===== src/rtl/alu_arbiter_2req.sv =====
// alu_arbiter_2req: round-robin arbiter and sequencer sharing one 8-bit ALU between two requesters
module alu_arbiter_2req #(
    parameter int EXEC_CYCLES = 1
) (
    input  logic       clk,
    input  logic       rst,
    input  logic       req0_valid,
    output logic       req0_ready,
    input  logic [7:0] req0_a,
    input  logic [7:0] req0_b,
    input  logic [2:0] req0_sel,
    input  logic       req1_valid,
    output logic       req1_ready,
    input  logic [7:0] req1_a,
    input  logic [7:0] req1_b,
    input  logic [2:0] req1_sel,
    output logic       rsp0_valid,
    input  logic       rsp0_ready,
    output logic [7:0] rsp0_y,
    output logic       rsp0_cout,
    output logic       rsp0_err,
    output logic       rsp1_valid,
    input  logic       rsp1_ready,
    output logic [7:0] rsp1_y,
    output logic       rsp1_cout,
    output logic       rsp1_err,
    output logic       busy,
    output logic       grant_id
);
    typedef enum logic [1:0] {IDLE, EXEC, RESP} state_t;
    state_t     state;
    logic       rr;
    logic [3:0] cnt;
    logic [7:0] op_a, op_b, res_y, alu_y;
    logic [2:0] op_sel;
    logic       res_cout, res_err, alu_cout, winner;
    logic [8:0] sum, diff;
    // rr only breaks ties; a lone valid always wins
    assign winner     = (req0_valid && req1_valid) ? rr : req1_valid;
    // ready is masked by rst so nothing looks accepted while reset is held
    assign req0_ready = !rst && state == IDLE && !winner && req0_valid;
    assign req1_ready = !rst && state == IDLE && winner && req1_valid;
    assign busy       = state != IDLE;
    assign rsp0_valid = state == RESP && !grant_id;
    assign rsp1_valid = state == RESP && grant_id;
    assign rsp0_y     = res_y;
    assign rsp1_y     = res_y;
    assign rsp0_cout  = res_cout;
    assign rsp1_cout  = res_cout;
    assign rsp0_err   = res_err;
    assign rsp1_err   = res_err;
    assign sum        = {1'b0, op_a} + {1'b0, op_b};
    assign diff       = {1'b0, op_a} + {1'b0, ~op_b} + 9'd1;
    // shared ALU fed only from the operand registers; cout is carry for add, no-borrow for sub
    always_comb begin
        alu_y    = 8'h00;
        alu_cout = 1'b0;
        case (op_sel)
            3'b000:  {alu_cout, alu_y} = sum;
            3'b001:  {alu_cout, alu_y} = diff;
            3'b010:  alu_y = op_a & op_b;
            3'b011:  alu_y = op_a | op_b;
            3'b100:  alu_y = op_a << op_b[2:0];
            3'b101:  alu_y = $signed(op_a) >>> op_b[2:0];
            default: alu_y = 8'h00;
        endcase
    end
    // IDLE accepts one op, EXEC counts down then captures the result, RESP waits for the consumer
    always_ff @(posedge clk or posedge rst) begin
        if (rst) begin
            state    <= IDLE;
            rr       <= 1'b0;
            grant_id <= 1'b0;
            cnt      <= 4'd0;
            op_a     <= 8'h00;
            op_b     <= 8'h00;
            op_sel   <= 3'b000;
            res_y    <= 8'h00;
            res_cout <= 1'b0;
            res_err  <= 1'b0;
        end else begin
            case (state)
                IDLE: if (req0_ready || req1_ready) begin
                    op_a     <= req1_ready ? req1_a : req0_a;
                    op_b     <= req1_ready ? req1_b : req0_b;
                    op_sel   <= req1_ready ? req1_sel : req0_sel;
                    grant_id <= req1_ready;
                    cnt      <= 4'(EXEC_CYCLES - 1);
                    state    <= EXEC;
                end
                EXEC: if (cnt == 4'd0) begin
                    res_y    <= alu_y;
                    res_cout <= alu_cout;
                    res_err  <= &op_sel[2:1];
                    rr       <= ~grant_id;
                    state    <= RESP;
                end else begin
                    cnt <= cnt - 4'd1;
                end
                RESP: if (grant_id ? rsp1_ready : rsp0_ready) state <= IDLE;
                default: state <= IDLE;
            endcase
        end
    end
endmodule

===== config.mk =====
export PLATFORM = asap7
export DESIGN_NAME = alu_arbiter_2req
export DESIGN_NICKNAME = d
export VERILOG_FILES = /design/src/rtl/alu_arbiter_2req.sv
export SDC_FILE = /design/constraint.sdc
export NUM_CORES = 1
export LEC_CHECK = 0
export ABC_AREA = 1
export BUFFER_PORTS_ARGS = -buffer_cell BUFx3_ASAP7_75t_R
export CAP_MARGIN = 20
export CORE_UTILIZATION = 35
export CORNER = BC
export CTS_CLUSTER_SIZE = 24
export DETAILED_ROUTE_END_ITERATION = 7
export GPL_TIMING_DRIVEN = 0
export PLACE_DENSITY_LB_ADDON = 0.1
export SLEW_MARGIN = 0
export SYNTH_ARGS = -nofsm -noshare
export SYNTH_HDL_FRONTEND = slang
export SYNTH_SLANG_ARGS = --single-unit

===== constraint.sdc =====
# times in ps, capacitances in fF
create_clock -name clk -period 380 [get_ports clk]
set_input_delay 76 -clock clk [delete_from_list [all_inputs] [get_ports clk]]
set_output_delay 76 -clock clk [all_outputs]
set_load 1 [all_outputs]

==> flow_metrics.py, run 1 <==
metrics = {
    "floorplan": {
        "start_util": 0.358,
        "io_pins": 70,
        "die_w_um": 14.6,
        "core-area_um2": 156,
        "die_y_um": 14.6,
        "dieArea_um2": 215,
        "num_rows": 46,
    },
    "clocking": {
        "cts.htree.levels": 2,
        "cts_root_buf": "BUFx4",
        "cts_tree": "done",
        "clk_latency_ps": 45,
        "clock_path_buffers": 2,
        "cts.sinks": 37,
        "clk_pin_slew_ps": 21,
        "cts_buffers": 5,
        "cts_setup_buffers": 0,
        "hold_buffers": 0,
        "ctsResizeCount": 0,
    },
    "logic_synthesis": {
        "async_flop_share": 1.00,
        "synth_seq_area_share": 0.251,
        "netlist_instances": 479,
        "yosysMostFrequentCell": "NOR2x1",
        "synth_top_area_frac": 0.251,
        "avgSynthCellArea_um2": 0.117,
        "synthFlopType": "DFFASRHQNx1",
        "yosys-top-cells-area": "DFFASRHQNx1 (25%), NOR2x1 (9.4%), OAI21x1 (8.3%), NAND2x1 (6.3%), AOI21x1 (6.2%)",
        "synthesis.area_um2": 56.0,
        "synth_common_cells": "NOR2x1 (60), INVx1 (59), NAND2x1 (40), OAI21x1 (40), DFFASRHQNx1 (37)",
        "synth_top_area_cell": "DFFASRHQNx1",
        "ys_seq_elements": 37,
        "ys_warn_count": 1,
        "yosysUniqueCellTypes": 35,
    },
    "cells_and_area": {
        "fin_cells": 686,
        "n_antenna_cell": 0,
        "areaGrowthSynthToFinish_pct": 20.7,
        "nFillCells": 874,
        "multi_input_area_um2": 36.0,
        "drive_gt1_frac": 0.330,
        "regArea_um2": 14.0,
        "nets": 640,
        "finalInstanceArea_um2": 67.5,
    },
    "critical_path": {
        "worst_r2r_path_depth": 13,
        "path_buf_inv": 5,
        "path_class": "reg2reg",
        "critical_path.top_delay_family": "buffers and inverters",
        "slowest_delay_ps": 40,
        "startpoint": "op_b[1]",
        "reg2reg_from": "op_b[1]",
        "crit_fanout": 11,
        "cp.depth": 13,
        "worstPathRequired_ps": 411,
        "crit_end": "rsp0_y[5]",
        "crit_path_start_kind": "flop",
        "setup.worst_path.end_class": "flop",
        "cp_slowest_cell": "DFFASRHQNx1",
        "reg2reg_to": "rsp0_y[5]",
        "r2r_slack_ps": 50,
        "worstPathCellList": "BUFx2 > INVx2 > BUFx3 > FAx1 > INVx1 > FAx1 > INVx1 > AOI211x1 > NOR2x1 > NAND2x1 > AOI21x1 > NOR3x1 > AOI21x1",
        "cp.arrival_ps": 361,
    },
    "sta": {
        "maxClockFrequency_mhz": 3030,
        "rsz0062_at_grt": "false",
        "period_share": 0.869,
        "hold_slack_ps": 34.9,
        "worstMarginPinSlew_ps": 85.2,
        "slew_headroom": 0.734,
        "layout_min_cycle_time_ps": 330,
        "slew_violations": 0,
        "tns_ps": 0,
        "finClkSkew_ps": 3.61,
        "setup_violations": 0,
        "hold_violations": 0,
    },
    "drt": {
        "routedWlPerCell_um": 1.94,
        "drt_pass1_iterations": 4,
        "drtIter0Drc": 70,
        "drc": 0,
        "ant_nets": 0,
        "vias": 4397,
        "via_per_inst": 6.41,
        "drt-total-wl_mm": 1.33,
    },
    "pwr": {
        "p_leak_nw": 36.8,
        "vdd_drop_max_mv": 4.54,
        "powerDensity_nw_per_um2": 26800,
    },
    "flow_run": {
        "cap_violations": 0,
    },
    "outcome": {
        "run_status": "finished, final reports clean",
    },
    "place": {
        "portBuffers": 69,
        "dpl.cell_count": 678,
        "dp_hpwl_mm": 1.12,
        "place_area_um2": 66.8,
        "place_congestion": 0.564,
    },
    "global_routing": {
        "grt.total_usage": 0.0779,
        "grt_pass1_vias": 4204,
        "grt_max_degree": 18,
        "grt.overflow.total": 0,
        "grt_pass1_wl_mm": 2.10,
    },
    "hold_path": {
        "hp-class": "in2async",
    },
}
-- worst min-delay path by stage --
stage,start,endpoint,slack [ps]
6_report,rst,grant_id,35
5_1_grt,rst,grant_id,34
4_1_cts,rst,grant_id,34
3_5_place_dp,cnt[3],cnt[3],40
3_3_place_gp,cnt[3],cnt[3],40
2_1_floorplan,cnt[3],cnt[3],38
-- layout make-up --
type | count | area share
Clock buffer | 5 | 0.00755
Clock inverter | 3 | 0.00389
Tie cell | 37 | 0.0240
Inverter | 66 | 0.0445
Buffer | 38 | 0.0430
Multi-Input combinational cell | 337 | 0.533
Tap cell | 92 | 0.0397
Sequential cell | 37 | 0.208
Timing Repair Buffer | 71 | 0.0967
-- cells by family after synthesis --
logic type	count (synthesis)	share of synthesized area
simple gates	172	0.288
compound gates	145	0.298
buf+inv	104	0.105
flops	37	0.251
xor+xnor	13	0.0372
fa+ha+maj	7	0.0203
other cells	1	0.000781
-- placed cells by master, fill, tap and decap left out, types with 5 or more instances in the layout --
cell type / n
INVx2: 6
XOR2x2: 9
BUFx4: 5
OAI21x1: 40
AND2x2: 19
AND3x1: 34
AOI21x1: 30
TIEHIx1: 37
BUFx2: 33
OA22x2: 18
INVx1: 59
OA21x2: 11
NAND2x1: 40
NAND3x1: 6
NOR2x1: 60
AO21x1: 34
DFFASRHQNx1: 37
BUFx3: 73
-- report_power, final --
part	switching, W	internal [W]
logic	0.000836	0.000592
clock network	0.0000589	0.0000368
registers	0.0000466	0.000241
total	0.000941	0.000869
-- layer usage --
layer | global-route usage | vias up | wire [um]
M1 | - | 1750 | -
M2 | 0.182 | 2420 | 551
M3 | 0.152 | 189 | 637
M4 | 0.0238 | 38 | 93
M5 | 0.0215 | 0 | 46
M6 | 0 | 0 | 0
M7 | 0 | - | 0
-- sequential cells by signal, indices dropped and copies added (netlist names) --
register	count
op_sel	3
rsp0_y	8
grant_id	1
state	2
rsp0_err	1
cnt	4
op_b	8
rsp0_cout	1
rr	1
op_a	8
-- per-stage QoR --
stage | setup slack, ps | utilization | total power [W]
5_1_grt | 37.0 | 0.432 | 0.00189
3_3_place_gp | 57.1 | 0.424 | 0.00171
6_report | 49.8 | 0.432 | 0.00181
3_5_place_dp | 55.2 | 0.427 | 0.00172
4_1_cts | 51.1 | 0.432 | 0.00182
2_1_floorplan | 89.0 | - | 0.00150
-- worst register-to-register path: stages, from the launching register on --
cell and delay, ps:
DFFASRHQNx1 40, BUFx2 26, INVx2 28, BUFx3 32, FAx1 24, INVx1 22, FAx1 34, INVx1 26
AOI211x1 27, NOR2x1 13, NAND2x1 9, AOI21x1 12, NOR3x1 15, AOI21x1 10
Note: power is estimated with default switching activity, not from simulation.
==> run 2, diff against run 1 <==
--- a/config.mk
+++ b/config.mk
@@ -8,6 +8,8 @@
 export ABC_AREA = 1
 export BUFFER_PORTS_ARGS = -buffer_cell BUFx3_ASAP7_75t_R
 export CAP_MARGIN = 20
+export CELL_PAD_IN_SITES_DETAIL_PLACEMENT = 1
+export CELL_PAD_IN_SITES_GLOBAL_PLACEMENT = 2
 export CORE_UTILIZATION = 35
 export CORNER = BC
 export CTS_CLUSTER_SIZE = 24
==> run 2 against run 1 <==
Compared with the run above: clock power decreased by 0.6%; sequential cell count unchanged; global-route usage increased by 0.70 points; maximum frequency decreased by 0.22%; final cell count decreased by 0.15%; die area unchanged; clock skew decreased by 1.1 ps; utilization decreased by 0.18 points; non-clock buffer count decreased by 1; cell area decreased by 0.41%; worst setup slack got worse by 0.74 ps; highest routed layer unchanged.
==> flow_metrics.py, run 2 (same netlist as run 1, synthesis figures left out) <==
metrics = {
    "global_routing": {
        "grt_use_m3": 0.171,
        "grt_max_degree": 21,
        "grt_pass1_wl_mm": 2.26,
        "grt.overflow.total": 0,
        "global_route.usage.m4": 0.0238,
        "grt.total_usage": 0.0849,
        "grt_util_m2": 0.199,
        "grt_pass1_vias": 4302,
        "busiest_layer": "M2",
    },
    "floorplan": {
        "core-area_um2": 156,
        "num_rows": 46,
        "die_y_um": 14.6,
        "start_util": 0.358,
        "die_w_um": 14.6,
        "io_pins": 70,
        "dieArea_um2": 215,
    },
    "sta": {
        "hold_violations": 0,
        "rsz0062_at_grt": "false",
        "maxClockFrequency_mhz": 3020,
        "finClkSkew_ps": 2.56,
        "setup_violations": 0,
        "worstMarginPinSlew_ps": 136,
        "slew_violations": 0,
        "tns_ps": 0,
        "period_share": 0.871,
        "slew_headroom": 0.575,
        "hold_slack_ps": 40.6,
        "layout_min_cycle_time_ps": 331,
    },
    "place": {
        "place_area_um2": 66.5,
        "place_congestion": 0.554,
        "portBuffers": 69,
        "dp_hpwl_mm": 1.22,
    },
    "flow_run": {
        "cap_violations": 0,
    },
    "cells_and_area": {
        "finalInstanceArea_um2": 67.3,
        "layout_commonest_cell": "BUFx3",
        "nFillCells": 1102,
        "final_cell_mix": "BUFx3 (73), NOR2x1 (60), INVx1 (59)",
        "n_antenna_cell": 0,
        "regArea_um2": 14.0,
        "multi_input_area_um2": 36.0,
        "nets": 639,
        "drive_gt1_frac": 0.329,
        "areaGrowthSynthToFinish_pct": 20.2,
    },
    "critical_path": {
        "slowest_delay_ps": 40,
        "startpoint": "op_b[1]",
        "setup.worst_path.end_class": "flop",
        "worstPathCellList": "BUFx2 > INVx2 > BUFx3 > FAx1 > INVx1 > FAx1 > INVx1 > AOI211x1 > NOR2x1 > NAND2x1 > AOI21x1 > NOR3x1 > AOI21x1",
        "worst_r2r_path_depth": 13,
        "crit_end": "rsp0_y[5]",
        "crit_fanout": 11,
        "cp.arrival_ps": 362,
        "reg2reg_to": "rsp0_y[5]",
        "r2r_slack_ps": 49,
        "path_class": "reg2reg",
        "cp_slowest_cell": "DFFASRHQNx1",
        "crit_path_start_kind": "flop",
        "reg2reg_from": "op_b[1]",
        "worstPathRequired_ps": 411,
    },
    "clocking": {
        "clock_path_buffers": 2,
        "cts.htree.levels": 2,
        "cts.sinks": 37,
        "cts_buffers": 5,
        "cts_tree": "done",
        "ctsResizeCount": 0,
        "cts_root_buf": "BUFx4",
        "cts_setup_buffers": 0,
        "clk_pin_slew_ps": 19,
        "hold_buffers": 0,
        "clk_latency_ps": 44,
    },
    "drt": {
        "via_per_inst": 6.45,
        "drtIter0Drc": 42,
        "drc": 0,
        "routedWlPerCell_um": 2.11,
        "drt_pass1_iterations": 2,
        "vias": 4415,
        "drt-total-wl_mm": 1.45,
        "ant_nets": 0,
    },
    "pwr": {
        "powerDensity_nw_per_um2": 27000,
        "p_leak_nw": 36.5,
        "vdd_drop_max_mv": 4.02,
        "finalPower_w": 0.00182,
    },
    "hold_path": {
        "hp-class": "reg2reg",
    },
    "outcome": {
        "run_status": "finished, final reports clean",
    },
}
==> run 2: how the worst min path moves through the flow <==
stage              to   start  cells past startpoint  slack, ps
3_3_place_gp   cnt[3]  cnt[3]                      1         39
3_5_place_dp   cnt[2]  cnt[2]                      1         40
4_1_cts        cnt[2]  cnt[2]                      1         40
6_report       cnt[3]  cnt[3]                      1         41
2_1_floorplan  cnt[3]  cnt[3]                      1         38
5_1_grt        cnt[2]  cnt[2]                      1         42
==> run 2: metrics by stage <==
| step | cells | utilization | setup slack, ps |
|---|---|---|---|
| 2_1_floorplan | 515 | - | 89.0 |
| 6_report | 685 | 0.430 | 49.1 |
| 5_1_grt | 685 | 0.430 | 33.5 |
| 3_3_place_gp | 676 | 0.424 | 57.9 |
| 3_5_place_dp | 677 | 0.426 | 54.5 |
| 4_1_cts | 685 | 0.430 | 51.0 |
==> run 2: layer usage <==
layer  vias to the layer above  wire (um)
M7                           -          0
M6                           0          0
M5                           0         32
M4                          32         99
M3                         164        701
M2                        2470        611
M1                        1749          -
==> run 2: worst max-delay path: cells and delay by family (launching register included) <==
kind	cells	cell delay [ps]
fa+ha+maj	2	54
compound gates	3	48
simple gates	3	35
flops	1	40
buf+inv	5	129
==> run 2: area by class of cell <==
| type | instances | area share |
|---|---|---|
| clock buffers | 6 | 0.00867 |
| multi-input cells | 337 | 0.535 |
| well taps | 92 | 0.0399 |
| flip-flops and latches | 37 | 0.208 |
| tie cells | 37 | 0.0241 |
| plain buffers | 38 | 0.0431 |
| inverters | 66 | 0.0446 |
| repair buffers | 70 | 0.0932 |
| clock inverters | 2 | 0.00260 |
==> run 2: power breakdown <==
part | internal [W] | total, W | switching (W)
Combinational | 0.000591 | 0.00143 | 0.000844
Sequential | 0.000241 | 0.000287 | 0.0000463
Clock | 0.0000385 | 0.0000952 | 0.0000567
Total | 0.000870 | 0.00182 | 0.000947
